===== config.mk =====
export PLATFORM = asap7
export DESIGN_NAME = op_status_ctrl
export DESIGN_NICKNAME = d
export VERILOG_FILES = /design/src/rtl/op_status_ctrl.sv
export SDC_FILE = /design/constraint.sdc
export NUM_CORES = 1
export LEC_CHECK = 0
export BUFFER_PORTS_ARGS = -buffer_cell BUFx2_ASAP7_75t_R
export CORE_ASPECT_RATIO = 0.5
export CORE_MARGIN = 1.5
export CORE_UTILIZATION = 38
export CORNER = TC
export CTS_CLUSTER_DIAMETER = 5
export DETAILED_ROUTE_END_ITERATION = 8
export SLEW_MARGIN = 25
export SYNTH_ARGS = -nofsm -noshare
export SYNTH_HDL_FRONTEND = slang
export SYNTH_SLANG_ARGS = --single-unit

===== constraint.sdc =====
# times in ps, capacitances in fF
create_clock -name clk -period 520 [get_ports clk]
set_clock_uncertainty 15 [all_clocks]
set_input_delay 78 -clock clk [delete_from_list [all_inputs] [get_ports clk]]
set_output_delay 78 -clock clk [all_outputs]
set_load 1 [all_outputs]

===== src/rtl/op_status_ctrl.sv =====
// op_status_ctrl: sequencer for a single-operation datapath engine.
// Launches the engine with a one-cycle op_go pulse, watches done/fail and
// a watchdog, and keeps sticky, clearable status {done, busy, error} plus a
// maskable registered interrupt and a saturating success counter.
// Optional feature macro: OP_RETRY_EN (automatic reissue after fail/timeout,
// up to MAX_RETRY times). The default build has no retry logic.
module op_status_ctrl #(
  parameter int unsigned TIMEOUT   = 255,
  parameter int unsigned CNT_W     = 8,
  parameter int unsigned MAX_RETRY = 2
) (
  input  logic             clk,
  input  logic             rst,
  input  logic             start,
  input  logic             op_done,
  input  logic             op_fail,
  input  logic             clr_status,
  input  logic [2:0]       irq_mask,
  output logic             op_go,
  output logic [2:0]       status,
  output logic [1:0]       err_code,
  output logic [CNT_W-1:0] op_count,
  output logic             irq
);

  localparam logic [2:0] S_IDLE  = 3'd0;
  localparam logic [2:0] S_ISSUE = 3'd1;
  localparam logic [2:0] S_RUN   = 3'd2;
  localparam logic [2:0] S_DONE  = 3'd3;
  localparam logic [2:0] S_FAIL  = 3'd4;

  // Last watchdog value in RUN; reaching it means TIMEOUT RUN cycles elapsed.
  localparam logic [CNT_W-1:0] WD_LAST = CNT_W'(TIMEOUT - 1);

  logic [2:0]       state;
  logic [2:0]       state_nxt;
  logic [1:0]       err_nxt;
  logic [2:0]       status_nxt;
  logic [CNT_W-1:0] wd_cnt;
  logic             wd_expired;
  logic             retry_ok;

  assign wd_expired = (wd_cnt == WD_LAST);

`ifdef OP_RETRY_EN
  localparam int unsigned RTY_W = (MAX_RETRY < 1) ? 1 : $clog2(MAX_RETRY + 1);

  logic [RTY_W-1:0] retry_cnt;

  assign retry_ok = (retry_cnt < RTY_W'(MAX_RETRY));

  // Retry counter: cleared whenever heading to IDLE, bumped on each reissue.
  always_ff @(posedge clk or posedge rst) begin
    if (rst) begin
      retry_cnt <= '0;
    end else if (state_nxt == S_IDLE) begin
      retry_cnt <= '0;
    end else if ((state == S_RUN) && (state_nxt == S_ISSUE)) begin
      retry_cnt <= retry_cnt + RTY_W'(1);
    end
  end
`else
  // Without retries every fail/timeout ends the operation.
  logic unused_retry_cfg;
  assign unused_retry_cfg = (MAX_RETRY != 0);
  assign retry_ok = 1'b0;
`endif

  // Next-state and next error-code decode; fail outranks done outranks timeout.
  always_comb begin
    state_nxt = state;
    err_nxt   = err_code;
    case (state)
      S_IDLE: begin
        if (start) state_nxt = S_ISSUE;
      end
      S_ISSUE: begin
        state_nxt = S_RUN;
      end
      S_RUN: begin
        if (op_fail) begin
          if (retry_ok) begin
            state_nxt = S_ISSUE;
          end else begin
            state_nxt = S_FAIL;
            err_nxt   = 2'b01;
          end
        end else if (op_done) begin
          state_nxt = S_DONE;
        end else if (wd_expired) begin
          if (retry_ok) begin
            state_nxt = S_ISSUE;
          end else begin
            state_nxt = S_FAIL;
            err_nxt   = 2'b10;
          end
        end
      end
      S_DONE, S_FAIL: begin
        // A clear wins over a simultaneous start; IDLE ignores nothing yet.
        if (clr_status) begin
          state_nxt = S_IDLE;
          err_nxt   = 2'b00;
        end
      end
      default: begin
        state_nxt = S_IDLE;
        err_nxt   = 2'b00;
      end
    endcase
  end

  // Status word as it will be after this edge: {done, busy, error}.
  assign status_nxt = {(state_nxt == S_DONE),
                       (state_nxt == S_ISSUE) || (state_nxt == S_RUN),
                       (state_nxt == S_FAIL)};

  // State and registered outputs, all derived from the next state so that
  // status and irq rise in the same cycle.
  always_ff @(posedge clk or posedge rst) begin
    if (rst) begin
      state    <= S_IDLE;
      op_go    <= 1'b0;
      status   <= 3'b000;
      err_code <= 2'b00;
      irq      <= 1'b0;
    end else begin
      state    <= state_nxt;
      op_go    <= (state_nxt == S_ISSUE);
      status   <= status_nxt;
      err_code <= err_nxt;
      irq      <= |(status_nxt & ~irq_mask);
    end
  end

  // Successful-operation counter, bumped on DONE entry, sticks at all-ones.
  always_ff @(posedge clk or posedge rst) begin
    if (rst) begin
      op_count <= '0;
    end else if ((state != S_DONE) && (state_nxt == S_DONE) && (op_count != '1)) begin
      op_count <= op_count + CNT_W'(1);
    end
  end

  // Watchdog: zeroed during ISSUE, counts every RUN cycle.
  always_ff @(posedge clk or posedge rst) begin
    if (rst) begin
      wd_cnt <= '0;
    end else if (state == S_ISSUE) begin
      wd_cnt <= '0;
    end else if (state == S_RUN) begin
      wd_cnt <= wd_cnt + CNT_W'(1);
    end
  end

endmodule


# Yosys cells after proc, flatten, opt, wreduce, memory -nomap -nowiden
# Cells that the tools add are included.
[op_classes] add_sub_neg=2 n_eq_ne=14 muxes=13 n_bitwise=3 reduce_logical=9
[op_table] cell="adder 8 x 1 -> 8 bit (second input constant)" count=2
[op_table] cell="two-way mux 8 bit" count=2
[op_table] cell="two-way mux 3 bit" count=5
[op_table] cell="equality test 3 x 2 -> 1 bit (second input constant)" count=4
[op_table] cell="case mux 3 bit (4 select lines)" count=1
[op_table] cell="equality test 8 bit (second input constant)" count=1
[op_table] cell="two-way mux 2 bit" count=4
[op_table] cell="!= test 8 bit (second input constant)" count=1
[op_table] cell="equality test 3 x 1 -> 1 bit (second input constant)" count=2
[op_table] cell="equality test 3 bit (second input constant)" count=2
[op_table] cell="!= test 3 bit (second input constant)" count=2
[op_table] cell="case mux 2 bit (3 select lines)" count=1
[op_table] cell="AND reduction 4 bit" count=1
[op_table] cell="OR reduction 2 bit" count=2
[op_table] cell="bitwise AND 3 bit" count=1
[op_table] cell="logical NOT 3 bit" count=1
[op_table] cell="!= test 3 x 2 -> 1 bit (second input constant)" count=1
[op_table] cell="inverter 3 bit" count=1
[op_table] cell="OR reduction 3 bit" count=1
[op_table] cell="logical AND 1 bit" count=2
[op_table] cell="!= test 2 bit (second input constant)" count=1
[op_table] cell="nonzero test 2 bit" count=1
[op_table] cell="logical OR 1 bit" count=1
[op_table] cell="inverter 1 bit" count=1
[totals] ff_bits=26 in_bits=9 out_inout_bits=15

# Logic depth before layout (Yosys ltp)
# Gate-level depths: netlist of run 1.
[depth] ltp_word=9 ltp_mapped=7 mapped_depth_nobuf=5

# Least setup slack after synthesis of run 1
# No wires, ideal clock.
[synth_path] path_kind="flip-flop to flip-flop" startpoint="register wd_cnt[2]" endpoint="register irq" setup_time_ps=8.5 arrival_ps=284.1 required_time_ps=496.5 slack_ps=212.4 path_stages_with_launch=6 n_path_buf=0 path_cell_list="DFFASRHQNx1 OR4x1 OR5x1 AO32x1 AO21x2 AO222x2"
[synth_via] elab_chain_cells=9 elab_cells_between_ends=12
[synth_lines] element="start, declared" line="39" text="logic [CNT_W-1:0] wd_cnt;"
[synth_lines] element="start signal, assigned" line="152" text="wd_cnt <= wd_cnt + CNT_W'(1);"
[synth_lines] element="equality test 8 bit *" line="43" text="assign wd_expired = (wd_cnt == WD_LAST);"
[synth_lines] element="two-way mux 3 bit *" line="90" text="end else if (wd_expired) begin"
[synth_lines] element="two-way mux 3 bit *" line="88" text="end else if (op_done) begin"
[synth_lines] element="two-way mux 3 bit *" line="81" text="if (op_fail) begin"
[synth_lines] element="case mux 3 bit (4 select lines) *" line="73" text="case (state)"
[synth_lines] element="equality test 3 x 1 -> 1 bit or equality test 3 x 2 -> 1 bit (tied branches)" line="115" text="(state_nxt == S_ISSUE) || (state_nxt == S_RUN),"
[synth_lines] element="logical OR 1 bit *" line="115"
[synth_lines] element="named net status_nxt[1]" line="38" text="logic [2:0] status_nxt;"
[synth_lines] element="bitwise AND 3 bit *" line="132" text="irq <= |(status_nxt & ~irq_mask);"
[synth_lines] element="OR reduction 3 bit *" line="132"
[synth_lines] element="end signal, assigned" line="132"
[synth_lines] element="end, declared" line="23" text="output logic irq"
# The timed path passes the listed nets; every way through them passes the cells marked *.
# A chain may end at the register's enable or synchronous reset.

# Final worst setup path of run 1
# Ends and elaborated chain as after synthesis.

==> flow_summary.json, run 1 <==
{
  "post-route-worst-setup-slack_ps": 196,
  "post_drt_via_cell_ratio": 5.98,
  "r2r-end": "irq",
  "final_cell_area_um2": 22.0,
  "cell_type_with_the_largest_total_area_after_synthesis": "DFFASRHQNx1_ASAP7_75t_R",
  "cts-buffers-inserted": 3,
  "ctsHoldBuffers": 0,
  "power.switching_mw": 0.0764,
  "postRouteWirelength_um": 304,
  "synth_area_um2": 18.2,
  "synth.ff_latch_count": 25,
  "timing.setup.critical_path_class": "register to register",
  "globalRouteOverflowTotal": 0,
  "fin_nets": 181,
  "post-cts-setup-buffer-count": 0,
  "max_slew_margin_pct": 35.5,
  "worst_setup_path_start_kind": "register",
  "regToRegSetupSlack_ps": 196,
  "chipHeight_um": 7.90,
  "synth_area_leaders": "DFFASRHQNx1_ASAP7_75t_R (52%), INVx1_ASAP7_75t_R (6.0%), OAI21x1_ASAP7_75t_R (5.1%), XNOR2x2_ASAP7_75t_R (4.4%), AND2x2_ASAP7_75t_R (3.8%)",
  "core-area_um2": 44.9,
  "drc_errors": 0,
  "clock_edge_transition_at_the_registers_on_the_reported_setup_and_hold_paths_ps": 46,
  "max-vdd-ir-drop_mv": 2.83,
  "report.final.setup_viol": 0,
  "num_vias": 1226,
  "post_route_cells_drive_above_1_share_pct": 30.4,
  "cts_tree": "built",
  "max_cap_viol_count": 0,
  "switching_share_pct": 38.4,
  "die_footprint_um2": 101,
  "cts_buffer_depth": 2,
  "first_global_vias": 1182,
  "num-fill-cells": 239,
  "gpl.final_weighted_congestion": 0.492,
  "groute.usage.overall_pct": 3.89,
  "floorplan.rows": 17,
  "cts.htree.levels": 1,
  "capturing_element_type_of_the_critical_path": "register",
  "mostFrequentLayoutCells": "BUFx2_ASAP7_75t_R (26), INVx1_ASAP7_75t_R (25), DFFASRHQNx1_ASAP7_75t_R (25), TIEHIx1_ASAP7_75t_R (25)",
  "pwr_density_cell_nw_per_um2": 9070,
  "grt_pass1_wl_um": 503,
  "layout_commonest_cell": "BUFx2_ASAP7_75t_R",
  "detail-route-antenna-nets": 0,
  "setup-tns-final_ps": 0,
  "total_leakage_power_nw": 13.8,
  "multi_input_gate_area_um2": 7.28,
  "crit_fanout": 5,
  "numPortBuffers": 23,
  "antennaDiodeCount": 0,
  "wire_per_inst_um": 1.48,
  "post_dp_cell_area_um2": 21.7,
  "insertion_delay_ps": 51,
  "place_hpwl_um": 238,
  "seqCellArea_um2": 9.48,
  "rr_startpoint": "wd_cnt[2]",
  "finalWorstPathRequiredPeriod_ps": 324,
  "synthesis.area_per_instance_um2": 0.147,
  "share_of_yosys_cell_area_claimed_by_the_top_area_cell_type_pct": 52.0,
  "max_freq_mhz": 3090,
  "hold_path_startpoint": "start",
  "synth_cell_types": 23,
  "worst_pin_slew_ps": 207,
  "outcome": "completed",
  "first_pass_iters": 2,
  "area.growth.synth_to_final_pct": 20.5,
  "worstPathArrival_ps": 359,
  "synth_sequential_area_ratio_pct": 52.0,
  "synthesis.yosys.warnings": 1,
  "post_synth_inst_count": 124,
  "timing.critical_path.required_ps": 555,
  "ff2ff_path_depth": 5,
  "cts.sink_count": 25,
  "pre_cts_ws_ps": 201,
  "dpl.cell_count": 201,
  "ioPinCount": 24,
  "seq_power_share_pct": 46.1,
  "final_hold_violation_count": 0,
  "die_w_um": 12.8,
  "hold_path_end": "op_go",
  "grt_max_degree": 26,
  "final_min_period_over_clock_period_pct": 62.3,
  "rsz0062_at_grt": "false",
  "combinationalPowerShare_pct": 41.3,
  "hold_path_depth": 2,
  "initial_core_util_pct": 40.7,
  "internal_power_mw": 0.123,
  "slew_viol_final": 0,
  "share_clk_of_total_power_pct": 12.6,
  "kind_of_path_behind_the_tightest_hold_check": "input pin to register",
  "drt_first_iter_violations": 17,
  "stdcell_count": 205,
  "cts-root-buf": "BUFx2_ASAP7_75t_R",
  "post_cts_resize_count": 0
}
## area by class of cell
cell class | count | area share [%]
clock buffer | 3 | 0.995
clock inverter | 1 | 0.398
sequential | 25 | 43.1
tap | 34 | 4.51
inverter | 26 | 5.24
tie | 25 | 4.98
multi-input combinational | 68 | 33.1
timing repair buffer | 23 | 7.63
## kinds of logic (layout without fill, tap and decap cells)
group           count (synthesis)  after routing  synth area share (%)
other cells                     1             25                 0.240
flops                          25             25                  52.0
buf+inv                        30             53                  7.91
compound gates                 20             20                  12.2
simple gates                   40             40                  20.6
xor+xnor                        8              8                  7.03
## Yosys cell counts
library cell / instances
OR4x1_ASAP7_75t_R: 3
AO21x1_ASAP7_75t_R: 4
NAND2x1_ASAP7_75t_R: 2
AO32x1_ASAP7_75t_R: 3
OA211x2_ASAP7_75t_R: 1
OAI21x1_ASAP7_75t_R: 8
AND4x1_ASAP7_75t_R: 3
AND2x2_ASAP7_75t_R: 8
INVx2_ASAP7_75t_R: 1
AND3x1_ASAP7_75t_R: 5
AO222x2_ASAP7_75t_R: 1
XOR2x2_ASAP7_75t_R: 3
NOR2x1_ASAP7_75t_R: 3
INVx1_ASAP7_75t_R: 25
OR2x2_ASAP7_75t_R: 3
XNOR2x2_ASAP7_75t_R: 5
OA21x2_ASAP7_75t_R: 2
AO21x2_ASAP7_75t_R: 1
DFFASRHQNx1_ASAP7_75t_R: 25
TIEHIx1_ASAP7_75t_R: 1
BUFx2_ASAP7_75t_R: 4
OR5x1_ASAP7_75t_R: 6
OR3x1_ASAP7_75t_R: 7
## critical path, stage by stage (launching register included)
cell and delay, ps:
DFFASRHQNx1_ASAP7_75t_R 84, OR4x1_ASAP7_75t_R 53, OR5x1_ASAP7_75t_R 63, AO32x1_ASAP7_75t_R 42, AO21x2_ASAP7_75t_R 27, AO222x2_ASAP7_75t_R 39
## state kept, by name, summed over array words and instances (netlist names)
name      flops
status        2
err_code      2
irq           1
op_count      8
op_go         1
state         3
wd_cnt        8
## worst max path at each step
| stage | start | endpoint | slack [ps] |
|---|---|---|---|
| final | wd_cnt[2] | irq | 196 |
| after global routing | wd_cnt[2] | irq | 190 |
| after CTS | wd_cnt[2] | irq | 197 |
| after detailed placement | wd_cnt[2] | irq | 201 |
| after global placement | wd_cnt[2] | irq | 205 |
| after floorplan | wd_cnt[2] | irq | 212 |
## power groups by stage
stage / registers, mW / logic (mW) / clock network [mW]
6_report: 0.0919 / 0.0822 / 0.0251
5_1_grt: 0.0937 / 0.0872 / 0.0276
4_1_cts: 0.0919 / 0.0831 / 0.0261
3_5_place_dp: 0.0938 / 0.0828 / 0
3_3_place_gp: 0.0936 / 0.0830 / 0
2_1_floorplan: 0.0874 / 0.0695 / 0
## through the flow
step / utilization [%] / hold slack [ps] / power, mW
3_3_place_gp: 48.3 / 44.4 / 0.177
4_1_cts: 49.0 / 24.0 / 0.201
3_5_place_dp: 48.3 / 44.4 / 0.177
6_report: 49.0 / 26.0 / 0.199
5_1_grt: 49.0 / 22.8 / 0.208
2_1_floorplan: - / 41.7 / 0.157
## layer usage
metal  GRT usage (%)  up-vias  wire, um
M1                 -      481         -
M2              7.84      670       118
M3              8.16       56       147
M4              1.76       19        22
M5              1.17        0        16
M6                 0        0         0
M7                 0        -         0
Power figures use the tool's default switching activity.
==> inputs of run 2 (changes only) <==
==> constraint.sdc (replaced) <==
# times in ps, capacitances in fF
create_clock -name clk -period 270 [get_ports clk]
set_clock_uncertainty 15 [all_clocks]
set_input_delay 40.5 -clock clk [delete_from_list [all_inputs] [get_ports clk]]
set_output_delay 40.5 -clock clk [all_outputs]
set_load 1 [all_outputs]
==> run 2 against run 1 <==
The run now ends with setup timing unresolved. Sequential share of layout area fell by 4.1 points. Critical path type unchanged. First-iteration DRC count rose by 12%. Largest power group is now combinational cells. Die area did not move. Clock-buffer cell count did not move.
==> flow_summary.json, run 2 (same netlist as run 1, synthesis figures left out) <==
{
  "cts-root-buf": "BUFx2_ASAP7_75t_R",
  "first_global_vias": 1318,
  "mostFrequentLayoutCells": "BUFx2_ASAP7_75t_R (32), DFFASRHQNx1_ASAP7_75t_R (25), TIEHIx1_ASAP7_75t_R (25)",
  "post_drt_via_cell_ratio": 5.84,
  "layout_commonest_cell": "BUFx2_ASAP7_75t_R",
  "multi_input_gate_area_um2": 7.28,
  "ff2ff_path_depth": 5,
  "numPortBuffers": 23,
  "cts.sink_count": 25,
  "die_w_um": 12.8,
  "gpl.final_weighted_congestion": 0.485,
  "detailed_routed_wire_length_on_m4_um": 19,
  "pwr_density_cell_nw_per_um2": 17200,
  "cts.htree.levels": 1,
  "rsz0062_at_grt": "true",
  "r2r-end": "irq",
  "place_hpwl_um": 264,
  "critPathBufInv": 0,
  "post_cts_resize_count": 0,
  "post_dp_cell_area_um2": 23.2,
  "route.layer.m2.wl_um": 121,
  "chipHeight_um": 7.90,
  "initial_core_util_pct": 40.7,
  "worstPathArrival_ps": 311,
  "rr_startpoint": "wd_cnt[2]",
  "cts_tree": "built",
  "reg.largest.list": "op_count (8), wd_cnt (8), state (3)",
  "num_vias": 1356,
  "groute.usage.overall_pct": 4.35,
  "final_hold_violation_count": 0,
  "area.growth.synth_to_final_pct": 33.1,
  "first_pass_iters": 3,
  "critical-path-top-delay-family": "compound AO/OA/AOI/OAI gates",
  "worst_setup_path_start_kind": "register",
  "cts-buffers-inserted": 3,
  "max-vdd-ir-drop_mv": 4.14,
  "hold_path_depth": 3,
  "total_power_mw": 0.418,
  "worst_pin_slew_ps": 75.8,
  "worst_setup_path_startpoint": "wd_cnt[2]",
  "grt_pass1_wl_um": 566,
  "post-route-worst-setup-slack_ps": -6.68,
  "cts_buffer_depth": 2,
  "wire_per_inst_um": 1.46,
  "num-fill-cells": 268,
  "post_route_cells_drive_above_1_share_pct": 40.4,
  "grt_max_degree": 26,
  "path_cells": "OR4x1 -> OR5x1 -> AO32x1 -> AO21x2 -> AO222x2",
  "critical_path.max_stage_delay_ps": 69,
  "slew_viol_final": 0,
  "timing.setup.critical_path_class": "register to register",
  "postRouteWirelength_um": 339,
  "total_leakage_power_nw": 17.7,
  "drc_errors": 0,
  "insertion_delay_ps": 52,
  "max_slew_margin_pct": 76.3,
  "die_footprint_um2": 101,
  "globalRouteOverflowTotal": 0,
  "hold_path_end": "op_go",
  "regToRegSetupSlack_ps": -7,
  "drt_first_iter_violations": 19,
  "kind_of_path_behind_the_tightest_hold_check": "input pin to register",
  "detail-route-antenna-nets": 0,
  "route.m3.wl_um": 177,
  "antennaDiodeCount": 0,
  "seqCellArea_um2": 9.48,
  "core-area_um2": 44.9,
  "timing.critical_path.required_ps": 304,
  "clock_edge_transition_at_the_registers_on_the_reported_setup_and_hold_paths_ps": 45,
  "final_min_period_over_clock_period_pct": 102,
  "max_cap_viol_count": 0,
  "hold_path_startpoint": "start",
  "max_freq_mhz": 3610,
  "floorplan.rows": 17,
  "final_cell_area_um2": 24.3,
  "ioPinCount": 24,
  "crit_fanout": 2,
  "pre_cts_ws_ps": -2.08,
  "finalWorstPathRequiredPeriod_ps": 277,
  "capturing_element_type_of_the_critical_path": "register",
  "fin_worst_hold_slack_ps": 5.11,
  "outcome": "finished with violations",
  "crit_slowest_cell": "DFFASRHQNx1_ASAP7_75t_R",
  "fin_nets": 208,
  "report.final.setup_viol": 1,
  "violations": "setup timing"
}
## run 2: cell types whose count changed in the layout (fill, tap and decap cells not counted), sizes merged
cell,before,now
BUF,26,53
## run 2: worst max-delay path by stage
stage	slack (ps)	depth (start not counted)	end
4_1_cts	-3	5	irq
3_3_place_gp	1	5	irq
3_5_place_dp	-2	5	irq
5_1_grt	-11	6	irq
6_report	-7	5	irq
2_1_floorplan	-34	5	irq
## run 2: what timing repair did
item / in CTS / in global routing
hold endpoints to repair: 28 / 0
pin swaps: 7 / 5
setup buffers: 4 / 0
endpoints found under the setup margin: 3 / 7
hold buffers: 6 / 0
## run 2: cell type report
type / count / area share [%]
clock buffer: 3 / 0.901
clock inverter: 1 / 0.360
inverter: 26 / 4.86
multi-input combinational: 68 / 30.0
sequential: 25 / 39.0
tap: 34 / 4.08
tie: 25 / 4.50
timing repair buffer: 50 / 16.3
## run 2: worst reg2reg max path: stages (launching register included)
cell,delay [ps]
DFFASRHQNx1_ASAP7_75t_R,69
OR4x1_ASAP7_75t_R,45
OR5x1_ASAP7_75t_R,45
AO32x1_ASAP7_75t_R,36
AO21x2_ASAP7_75t_R,27
AO222x2_ASAP7_75t_R,39
## run 2: metal layers
layer,part of all wire (%),vias up,global-route usage [%]
M7,0,-,0
M4,5.6,21,1.25
M1,-,535,-
M6,0,0,0
M5,6.2,0,1.86
M2,36,748,8.21
M3,52,52,9.83
## run 2: power breakdown
group	total, mW	internal [mW]	switching (mW)
Clock	0.0481	0.0135	0.0347
Sequential	0.159	0.137	0.0217
Combinational	0.211	0.112	0.0986
## run 2: stage by stage
stage          util [%]  std cells  setup TNS, ps
6_report           54.1        232          -6.68
3_3_place_gp       51.7        218              0
4_1_cts            54.1        232          -4.01
5_1_grt            54.1        232          -27.2
2_1_floorplan         -        148          -41.2
3_5_place_dp       51.7        218          -2.08
